## config.mk

```make
export PLATFORM = ihp-sg13g2
export DESIGN_NAME = pwm_ramp_ctrl
export DESIGN_NICKNAME = d
export VERILOG_FILES = /design/src/rtl/pwm_ramp_ctrl.sv
export SDC_FILE = /design/constraint.sdc
export NUM_CORES = 1
export LEC_CHECK = 0
export ABC_AREA = 1
export BUFFER_PORTS_ARGS = -buffer_cell sg13g2_buf_2
export CELL_PAD_IN_SITES_DETAIL_PLACEMENT = 1
export CELL_PAD_IN_SITES_GLOBAL_PLACEMENT = 2
export CORE_ASPECT_RATIO = 0.5
export CORE_MARGIN = 18
export CORE_UTILIZATION = 41
export DETAILED_ROUTE_END_ITERATION = 8
export PLACE_DENSITY_LB_ADDON = 0.12
export SLEW_MARGIN = 10
export SYNTH_ARGS = -nofsm -noshare
export SYNTH_HDL_FRONTEND = slang
export SYNTH_SLANG_ARGS = --single-unit
```

## constraint.sdc

```tcl
create_clock -name clk -period 3 [get_ports clk]
set_input_delay 0.45 -clock clk [delete_from_list [all_inputs] [get_ports clk]]
set_output_delay 0.45 -clock clk [all_outputs]
set_load 0.01 [all_outputs]
```

## src/rtl/pwm_ramp_ctrl.sv

```systemverilog
// pwm_ramp_ctrl: slew-rate limiter and direction sequencer feeding a pwm lo[7:0].
// The applied duty walks one LSB every STEP_DIV clocks toward the captured
// target. A direction change first brakes the duty to zero, then holds zero
// for DEAD_CYC clocks, and only then flips lo[7].
// Optional emergency stop: define PWM_RAMP_ESTOP_EN to add the estop port.
module pwm_ramp_ctrl #(
  parameter int STEP_DIV = 1000,
  parameter int DEAD_CYC = 5000,
  parameter int DUTY_MAX = 127
) (
  input  logic       clk,
  input  logic       cl,
  input  logic       en,
  input  logic [7:0] cmd,
  input  logic       cmd_vld,
`ifdef PWM_RAMP_ESTOP_EN
  input  logic       estop,
`endif
  output logic [7:0] lo,
  output logic       at_target,
  output logic       busy
);

  localparam int SW = (STEP_DIV > 1) ? $clog2(STEP_DIV) : 1;
  localparam int DW = (DEAD_CYC > 1) ? $clog2(DEAD_CYC) : 1;
  localparam logic [6:0] CLIP = 7'(DUTY_MAX);

  typedef enum logic [1:0] {S_TRACK, S_BRAKE, S_DEAD} state_t;

  state_t        r_state;
  logic [7:0]    r_lo;
  logic          r_tdir;
  logic [6:0]    r_tmag;
  logic [SW-1:0] r_step_cnt;
  logic [DW-1:0] r_dead_cnt;
  // Set by an emergency stop: the following DEAD must run to completion and
  // must not flip the direction.
  logic          r_eflag;

  logic       w_estop;
  logic [6:0] w_lo_mag;
  logic [6:0] w_cmd_mag;
  logic       w_rev;
  logic [6:0] w_goal;
  logic       w_pend;
  logic       w_up;
  logic       w_step_exp;
  logic       w_dead_exp;

`ifdef PWM_RAMP_ESTOP_EN
  assign w_estop = estop;
`else
  assign w_estop = 1'b0;
`endif

  assign w_lo_mag  = r_lo[6:0];
  assign w_cmd_mag = (cmd[6:0] > CLIP) ? CLIP : cmd[6:0];

  // A reversal is wanted when the target points the other way with a nonzero
  // magnitude. While that holds, the duty is driven toward zero; otherwise it
  // is driven toward the target. Any state change only redirects a count that
  // is already running, so the first step lands STEP_DIV clocks after capture.
  assign w_rev      = (r_tdir != r_lo[7]) && (r_tmag != 7'd0);
  assign w_goal     = w_rev ? 7'd0 : r_tmag;
  assign w_pend     = (w_lo_mag != w_goal) && !((r_state == S_DEAD) && r_eflag);
  assign w_up       = (w_lo_mag < w_goal);
  assign w_step_exp = (r_step_cnt == SW'(STEP_DIV - 1));
  assign w_dead_exp = (r_dead_cnt == DW'(DEAD_CYC - 1));

  assign lo        = r_lo;
  assign at_target = (r_state == S_TRACK) && (w_lo_mag == r_tmag) && (r_lo[7] == r_tdir);
  assign busy      = (r_state == S_BRAKE) || (r_state == S_DEAD);

  // Target capture: independent of en, overridden by an emergency stop.
  always_ff @(posedge clk or posedge cl) begin
    if (cl) begin
      r_tdir <= 1'b0;
      r_tmag <= 7'd0;
    end else if (w_estop) begin
      r_tmag <= 7'd0;
    end else if (cmd_vld) begin
      r_tdir <= cmd[7];
      r_tmag <= w_cmd_mag;
    end
  end

  // Sequencer: step timer, duty stepping, brake/dead/track transitions.
  always_ff @(posedge clk or posedge cl) begin
    if (cl) begin
      r_state    <= S_TRACK;
      r_lo       <= 8'h00;
      r_step_cnt <= '0;
      r_dead_cnt <= '0;
      r_eflag    <= 1'b0;
    end else if (w_estop) begin
      r_lo[6:0]  <= 7'd0;
      r_state    <= S_DEAD;
      r_step_cnt <= '0;
      r_dead_cnt <= '0;
      r_eflag    <= 1'b1;
    end else if (en) begin
      // The step timer runs only while a step is pending. When it expires it
      // wraps and the step is applied. Targets captured on this same edge are
      // not yet visible, so an expiry always acts on the previous target.
      if (w_pend) begin
        if (w_step_exp) begin
          r_step_cnt <= '0;
          r_lo[6:0]  <= w_up ? (w_lo_mag + 7'd1) : (w_lo_mag - 7'd1);
        end else begin
          r_step_cnt <= r_step_cnt + SW'(1);
        end
      end else begin
        r_step_cnt <= '0;
      end

      case (r_state)
        S_TRACK: begin
          if (w_rev) r_state <= S_BRAKE;
        end
        S_BRAKE: begin
          // Lasts exactly one cycle when the duty is already zero.
          if (!w_rev) begin
            r_state <= S_TRACK;
          end else if (w_lo_mag == 7'd0) begin
            r_state    <= S_DEAD;
            r_dead_cnt <= '0;
          end
        end
        S_DEAD: begin
          if (!w_rev && !r_eflag) begin
            // Reversal cancelled: resume tracking in the present direction.
            r_state    <= S_TRACK;
            r_dead_cnt <= '0;
          end else if (w_dead_exp) begin
            if (!r_eflag) r_lo[7] <= r_tdir;
            r_state    <= S_TRACK;
            r_dead_cnt <= '0;
            r_eflag    <= 1'b0;
          end else begin
            r_dead_cnt <= r_dead_cnt + DW'(1);
          end
        end
        default: r_state <= S_TRACK;
      endcase
    end
  end

endmodule

```

==> results by group, run 1 <==
Worst setup path
  • FF-to-FF path depth: 13
  • Worst setup SP type: register
  • Critical Setup Path Class: register to register
  • Worst Path Required: 3.05 ns
  • CP arrival: 2.01 ns
  • Max FO, Critical Path: 8
  • Crit end category: register

Placement
  • Placed Area: 4605 um^2
  • IO buf count: 21
  • Routability Congestion: 0.4563
  • Post-DP HPWL: 6637 um
  • Place WS: 1.032 ns
  • Placed insts: 345

STA
  • Final Setup Violations: 0
  • Maximum clock frequency: 0.5094 GHz
  • Hold Fails Final Rpt: 0
  • Min Hold Slack: 0.2882 ns
  • RSZ-0062 raised after global routing: no
  • Post-route minimum period: 1.963 ns
  • Rel. slew slack: 86.29%
  • Max-fanout violation count: 0
  • Post-route clock period utilization: 65.44%
  • Clk_skew: 0.003436 ns
  • Worst-Margin Slew: 0.3437 ns
  • Setup_tns: 0 ns
  • PnR worst setup slack: 1.037 ns
  • Slew Limit Fails: 0

Cells and area
  • Fin util: 46.48%
  • Reg area: 2009 um^2
  • Most frequent cells in the layout: inv_1 (52), nor2_1 (47), dfrbpq_1 (41)
  • Design area: 4855 um^2
  • Area grow syn2layout: 11.08%
  • Fill cells: 764
  • Fin cells: 361
  • Antenna cells: 0
  • Share of post-route cells with drive strength above 1: 11.36%
  • Net count reported at finish: 368
  • Commonest non-fill, non-tap cell in the layout: inv_1
  • Multi-input logic area: 2103 um^2

Synth
  • Synth area leader: dfrbpq_1
  • Syn Inst Count: 318
  • Share of the synthesized area in the top cell type: 45.95%
  • Ys flop type: dfrbpq_1
  • Yosys cell types: 24
  • Syn_area_per_cell: 13.74 um^2
  • Top cells by area, synth: dfrbpq_1 (46%), nor2_1 (7.8%), nand2_1 (6.6%), inv_1 (5.6%), nor3_1 (4.8%)
  • Seq cells post-synth: 41
  • Net Count, Synth: 330
  • Post-synthesis cell area: 4371 um^2
  • Post-synthesis sequential area ratio: 45.95%
  • YS warnings: 1

GRT
  • Number of global-route vias before repair: 2287
  • Pin count of the biggest net entering global routing: 9
  • GRT overflow: 0
  • Global Route Usage Sum: 5.896%
  • Initial antenna violation count: 0
  • First-pass GRT wire length: 13740 um

Detailed routing
  • Residual DRC: 0
  • Vias per cell: 5.898
  • Final ANT Viol Nets: 0
  • Total routed wirelength: 8323 um
  • Wire per inst: 23.06 um
  • Drt initial violations: 98
  • First drt pass iteration count: 4
  • Routed via count: 2129

Clocking
  • Total CTS buffers: 9
  • Clock sink count: 41
  • CTS Buffer Depth: 2
  • Cts hold-fix bufs: 0
  • H-tree Lvls: 3
  • Post-CTS Setup Inserts: 0
  • Post-cts resize count: 0
  • CTS tree: built
  • Latest clock arrival within the worst-skew pair: 0.17 ns
  • Root Driver: buf_8
  • CTS clock-pin slew for the worst setup and hold paths: 0.03 ns

Pwr
  • Total leakage power: 332.3 nW
  • VDD IR max: 4.144 mV
  • Internal Power: 1.180 mW
  • Switching component of the power: 0.3222 mW
  • Design Power: 1.503 mW
  • Pwr dens: 309.5 nW/um^2
  • Clk pwr share: 25.1%
  • Combinational Power Share: 15.1%
  • Sequential group share of total power: 59.8%
  • Switching Share: 21.44%

Floorplan
  • Die Wd: 182.0 um
  • CORE AREA: 10450 um^2
  • Die H: 109.0 um
  • Ports: 22
  • Die footprint: 19840 um^2
  • Rows: 19
  • Tap cells: 0
  • Initial Utilization: 41.84%

Run
  • Maxcap violations: 0

Hold path
  • WHS Path Cells: 2
  • Hold WC Path Type: register to register

Status
  • Status: finished clean
-- registers in the layout, summed over array words and instances, names as in the netlist --
signal	flops
lo	8
r_state	2
r_tdir	1
r_tmag	7
r_dead_cnt	13
r_step_cnt	10
-- critical path: stages, from the launching register on --
cell and delay, ns:
dfrbpq_1 0.22, xor2_1 0.26, o21ai_1 0.25, nand2_1 0.07, nand2_1 0.05, nand2_1 0.05, nor2b_1 0.05, nor2_2 0.10
nand2_2 0.16, xnor2_1 0.24, nand2_2 0.10, o21ai_1 0.11, a21oi_1 0.09, xnor2_1 0.10
-- power groups by stage --
stage               Sequential, mW  Combinational [mW]  Clock, mW
floorplan                    0.894               0.172          0
global placement             0.902               0.219          0
detailed placement           0.905               0.229          0
CTS                          0.899               0.230      0.387
global route                 0.906               0.258      0.411
finish                       0.898               0.227      0.378
-- worst paths after layout --
path | slack (ns) | startpoint | end
setup / recovery | 1.04 | lo[7] | lo[6]
hold / removal | 0.29 | r_dead_cnt[3] | r_dead_cnt[3]
setup reg to reg | 1.04 | lo[7] | lo[6]
hold reg to reg | 0.29 | r_dead_cnt[3] | r_dead_cnt[3]
max in group asynchronous | 1.79 | cl | r_step_cnt[8]
min in group asynchronous | 0.63 | cl | r_tdir
-- synthesized netlist by cell type, types with 5 or more instances --
cell type  count
a21oi_1       22
dfrbpq_1      41
inv_1         45
nand2_1       40
nand3_1       18
nand4_1        5
nor2_1        47
nor2_2         6
nor2b_1        8
nor3_1        23
o21ai_1       21
xnor2_1       10
-- layer usage --
layer / up-vias / track usage, % / wire length [um]
Metal5: - / 0 / 0
Metal3: 12 / 9.834 / 3784
Metal1: 1162 / - / -
Metal2: 955 / 14.28 / 4478
Metal4: 0 / 0 / 60
-- cell type report --
type | instances | share of cell area, %
multi-input combinational | 230 | 43.31
sequential | 41 | 41.37
timing repair buffer | 29 | 5.120
inverter | 45 | 5.045
clock buffer | 9 | 4.372
clock inverter | 7 | 0.7848
-- kinds of logic after synthesis --
logic type,Yosys count,synth area share (%)
AO/OA/AOI/OAI,50,10.91
XOR/XNOR,12,3.985
buffers and inverters,47,5.936
flip-flops,41,45.95
multiplexers,3,1.245
AND/OR/NAND/NOR,165,31.96
No activity file was read; power rests on OpenSTA's default activity.
==> inputs of run 2 (changes only) <==
- CORE_UTILIZATION: 41 -> 34
- clock period: 3 -> 1.8 ns (I/O delays scaled with it)
==> run 2 against run 1 <==
  * Sequential cell count stayed put
  * Worst setup slack got worse by 0.93 ns
  * Non-clock buffer count rose by 32
  * Critical path depth grew 3
  * Maximum frequency grew 16%
  * Cell area grew 6.5%
  * Clock power increased by 71%
  * Cell count grew 8.9%
  * Die area rose by 15%
  * Combinational power is 83% higher
  * First-iteration DRC count fell by 13%
==> results by group, run 2 (same netlist as run 1, synthesis figures left out) <==
Pwr
  • Switching component of the power: 0.5721 mW
  • Switching Share: 22.34%
  • Pwr dens: 495.4 nW/um^2
  • Combinational Power Share: 16.2%
  • Sequential group share of total power: 58.5%
  • Total leakage power: 415.0 nW
  • Design Power: 2.561 mW
  • Internal Power: 1.988 mW
  • Clk pwr share: 25.3%
  • VDD IR max: 11.95 mV

STA
  • Setup_tns: 0 ns
  • Final Setup Violations: 0
  • Rel. slew slack: 88.98%
  • RSZ-0062 raised after global routing: yes
  • Post-route minimum period: 1.689 ns
  • Worst-Margin Slew: 0.2763 ns
  • Min Hold Slack: 0.2581 ns
  • Hold Fails Final Rpt: 0
  • Clk_skew: 0.003613 ns
  • Post-route clock period utilization: 93.84%
  • Max-fanout violation count: 0
  • Slew Limit Fails: 0
  • Maximum clock frequency: 0.5921 GHz

Worst setup path
  • Crit end category: register
  • Worst setup SP type: register
  • R2R Path Start: r_tdir
  • FF-to-FF path depth: 16
  • Worst Setup SP: r_tdir
  • Worst Path Required: 1.86 ns
  • Max FO, Critical Path: 5
  • Critical Setup Path Class: register to register
  • CP arrival: 1.75 ns

Clocking
  • Root Driver: buf_8
  • CTS Buffer Depth: 2
  • Clock sink count: 41
  • CTS clock-pin slew for the worst setup and hold paths: 0.03 ns
  • Latest clock arrival within the worst-skew pair: 0.18 ns
  • CTS tree: built
  • H-tree Lvls: 3
  • Total CTS buffers: 9

Floorplan
  • Tap cells: 0
  • Rows: 20
  • CORE AREA: 12080 um^2
  • Die H: 116.2 um
  • Die footprint: 22810 um^2
  • Die Wd: 196.3 um
  • Ports: 22
  • Initial Utilization: 36.17%

Detailed routing
  • Vias per cell: 5.718
  • Total routed wirelength: 8966 um
  • Drt initial violations: 85
  • Residual DRC: 0
  • First drt pass iteration count: 4
  • Final ANT Viol Nets: 0
  • Wire per inst: 22.81 um
  • Routed via count: 2247

Cells and area
  • Share of post-route cells with drive strength above 1: 16.79%
  • Antenna cells: 0
  • Commonest non-fill, non-tap cell in the layout: inv_1
  • Fin util: 42.78%
  • Largest Register: r_dead_cnt
  • Area grow syn2layout: 18.26%
  • Largest register FFs: 13
  • Net count reported at finish: 400
  • Design area: 5169 um^2
  • Most frequent cells in the layout: inv_1 (50), nor2_1 (41), dfrbpq_1 (36)

Run
  • Maxcap violations: 0

Placement
  • Placed Area: 4723 um^2
  • Routability Congestion: 0.4572
  • IO buf count: 21
  • Post-DP HPWL: 6917 um

GRT
  • Number of global-route vias before repair: 2443
  • Pin count of the biggest net entering global routing: 9
  • Global Route Usage Sum: 5.433%
  • GRT overflow: 0
  • Initial antenna violation count: 0
  • First-pass GRT wire length: 14460 um

Hold path
  • WHS Path Cells: 3
  • Min-delay src: cmd[2]
  • Hold WC Path Type: input pin to register

Status
  • Status: finished clean
## run 2: final timing paths
path	endpoint	slack [ns]
max reg2reg	lo[6]	0.11
min	r_tmag[2]	0.26
max in group asynchronous	r_tmag[1]	0.91
min in group asynchronous	r_dead_cnt[7]	0.41
max	lo[6]	0.11
min reg2reg	r_dead_cnt[5]	0.30
## run 2: cell type report
type                    count  area (um^2)
clock inverters             7        38.10
flip-flops and latches     41         2018
repair buffers             61        495.3
inverters                  45        248.6
multi-input cells         230         2157
fillers                   899         6915
clock buffers               9        212.3
## run 2: power groups by stage
stage	registers [mW]	clock network [mW]	logic (mW)
2_1_floorplan	1.49	0	0.287
3_3_place_gp	1.50	0	0.379
3_5_place_dp	1.51	0	0.393
4_1_cts	1.50	0.665	0.400
5_1_grt	1.51	0.708	0.478
6_report	1.50	0.648	0.415
## run 2: critical path, stage by stage, from the launching register on
cell and delay, ns:
dfrbpq_2 0.20, xnor2_1 0.09, buf_2 0.12, buf_1 0.09
nand3_1 0.09, nand2_1 0.07, nor2_1 0.04, nand2_1 0.04
nor2b_1 0.04, nor2_2 0.10, nand2_2 0.11, xnor2_1 0.14
buf_2 0.11, nand2_2 0.06, o21ai_1 0.09, a21oi_1 0.09
xnor2_1 0.09
## run 2: repair_timing
action / in CTS / in global routing
setup buffers: 3 / 14
endpoints found under the setup margin: 1 / 15
hold buffers: 0 / 0
endpoints found under the hold margin: 0 / 0
pin swaps: 1 / 13
gates resized for setup: 0 / 22
## run 2: stage by stage
stage / setup WS, ns / instances
floorplan: 0.1663 / 318
finish: 0.1110 / 393
detailed placement: -0.002653 / 360
global placement: 0.06515 / 360
global route: -0.06512 / 393
CTS: 0.03232 / 379
## run 2: metal layers
metal | routed length (um) | part of all wire [%] | GRT usage, %
Metal5 | 0 | 0 | 0
Metal4 | 120 | 1.3 | 0.1175
Metal3 | 4124 | 46 | 9.228
Metal2 | 4721 | 53 | 12.81
==> inputs of run 3 (changes only) <==
- REMOVE_ABC_BUFFERS: not set -> 1
==> run 3 against run 2 <==
  * First-iteration DRC count is 11% lower
  * Via count is 0.40% lower
  * Total power is 0.27% lower
  * Critical endpoint is now lo[5]
  * Largest power group unchanged
==> results by group, run 3 (same netlist as run 1, synthesis figures left out) <==
Detailed routing
  • Wire per inst: 23.54 um
  • Metal3 Wirelength: 4189 um
  • Vias per cell: 5.695
  • Routed via count: 2238
  • WL Metal4: 31 um
  • Residual DRC: 0
  • Drt initial violations: 76
  • Final ANT Viol Nets: 0
  • Metal2 wire length: 5029 um
  • Total routed wirelength: 9251 um
  • First drt pass iteration count: 4

Worst setup path
  • Max incr delay on CP: 0.20 ns
  • CP arrival: 1.84 ns
  • Max FO, Critical Path: 4
  • Critical Setup Path Class: register to register
  • R2R Path Start: r_tdir
  • Max stage delay cell, worst path: dfrbpq_2
  • Crit path cell chain: xor2_1, o21ai_1, nand2_1, nand2_2, nor2_2, nand3_1, buf_2, nand3_1, a21oi_2, o21ai_1, nand3_1, nand2_1, nand2_1, nand3_1, nand2_1
  • Worst Setup SP: r_tdir
  • Worst setup SP type: register
  • Crit end category: register
  • Worst Path Required: 1.86 ns

Placement
  • Routability Congestion: 0.4562
  • Placed insts: 360
  • IO buf count: 21
  • Placed Area: 4714 um^2
  • Post-DP HPWL: 7088 um

Cells and area
  • Area grow syn2layout: 17.85%
  • Design area: 5151 um^2
  • Fin cells: 393
  • Largest Register: r_dead_cnt
  • Net count reported at finish: 400
  • Antenna cells: 0
  • Most frequent cells in the layout: inv_1 (52), nor2_1 (43), nand2_1 (38)
  • Largest register FFs: 13
  • Fill cells: 891
  • Share of post-route cells with drive strength above 1: 15.27%
  • Commonest non-fill, non-tap cell in the layout: inv_1

Pwr
  • Total leakage power: 416.1 nW
  • Pwr dens: 495.8 nW/um^2
  • VDD IR max: 5.123 mV

GRT
  • Busiest grt layer: Metal2
  • Metal3 usage: 9.198%
  • Initial antenna violation count: 0
  • Metal4 GRT Util: 0%
  • Pin count of the biggest net entering global routing: 9
  • GRT overflow: 0
  • First-pass GRT wire length: 14570 um
  • Number of global-route vias before repair: 2427
  • Metal2 usage: 13.24%
  • Global Route Usage Sum: 5.493%

STA
  • RSZ-0062 raised after global routing: yes
  • Post-route clock period utilization: 98.75%
  • Setup_tns: 0 ns
  • Clk_skew: 0.002621 ns
  • Worst-Margin Slew: 0.2860 ns
  • Max-fanout violation count: 0
  • Min Hold Slack: 0.2594 ns
  • Maximum clock frequency: 0.5626 GHz
  • Post-route minimum period: 1.777 ns
  • Rel. slew slack: 88.59%
  • Final Setup Violations: 0
  • Hold Fails Final Rpt: 0
  • Slew Limit Fails: 0

Floorplan
  • Initial Utilization: 36.17%
  • Rows: 20
  • Die H: 116.2 um
  • CORE AREA: 12080 um^2
  • Die Wd: 196.3 um
  • Die footprint: 22810 um^2
  • Ports: 22
  • Tap cells: 0

Run
  • Maxcap violations: 0

Clocking
  • CTS tree: built
  • Root Driver: buf_8
  • H-tree Lvls: 3
  • CTS clock-pin slew for the worst setup and hold paths: 0.03 ns
  • Total CTS buffers: 9
  • CTS Buffer Depth: 2
  • Latest clock arrival within the worst-skew pair: 0.18 ns
  • Clock sink count: 41
  • Cts hold-fix bufs: 0

Status
  • Status: finished clean

Hold path
  • Hold WC Path Type: input pin to register
  • Min-delay src: cmd[4]
run 3: cell count changes in the layout (fill, tap and decap cells not counted), moves of 3 or more:
| cell | before | now |
|---|---|---|
| a21oi_1 | 22 | 19 |
| a21oi_2 | 0 | 3 |
| nand2_1 | 35 | 38 |
| nand2_2 | 9 | 6 |
run 3: stage by stage:
stage	power (mW)	setup slack [ns]	util, %
2_1_floorplan	1.774	0.1663	-
3_3_place_gp	1.881	0.05636	39.01
3_5_place_dp	1.898	-0.05967	39.01
4_1_cts	2.549	0.01419	41.28
5_1_grt	2.676	-0.1390	42.63
6_report	2.554	0.02254	42.63
run 3: path summary, 6_finish.rpt:
kind	end	slack (ns)	cells past startpoint
worst max-delay path	lo[5]	0.02	15
worst max register to register	lo[5]	0.02	15
worst min-delay path	r_tmag[4]	0.26	3
max in group asynchronous	r_tmag[5]	0.91	4
min in group asynchronous	r_dead_cnt[9]	0.44	2
worst min register to register	r_dead_cnt[5]	0.30	2
run 3: critical path, delay by kind of cell, from the launching register on:
| family | cells | cell delay (ns) |
|---|---|---|
| AO/OA/AOI/OAI | 3 | 0.39 |
| buffers and inverters | 1 | 0.12 |
| XOR/XNOR | 1 | 0.19 |
| flip-flops | 1 | 0.20 |
| AND/OR/NAND/NOR | 10 | 0.75 |
run 3: area by class of cell:
cell class	count	area, um^2	area share (%)
Sequential cell	41	2018	39.17
Clock inverter	7	38.10	0.7397
Multi-Input combinational cell	230	2152	41.78
Timing Repair Buffer	61	486.3	9.440
Inverter	45	244.9	4.755
Clock buffer	9	212.3	4.121
run 3: report_power, final:
group	switching [mW]	internal [mW]	total (mW)
combinational	0.246	0.170	0.416
sequential	0.0586	1.44	1.50
clock	0.261	0.379	0.641
run 3: routing by layer:
metal   vias up  share of wire (%)
Metal3       11                 45
Metal4        0               0.34
Metal2     1000                 54
Metal1     1227                  -
Metal5        -                  0
run 3: what timing repair did:
item / CTS / global route
resized for setup: 0 / 18
endpoints found under the setup margin: 3 / 18
setup buffers: 3 / 14
pin swaps: 1 / 14
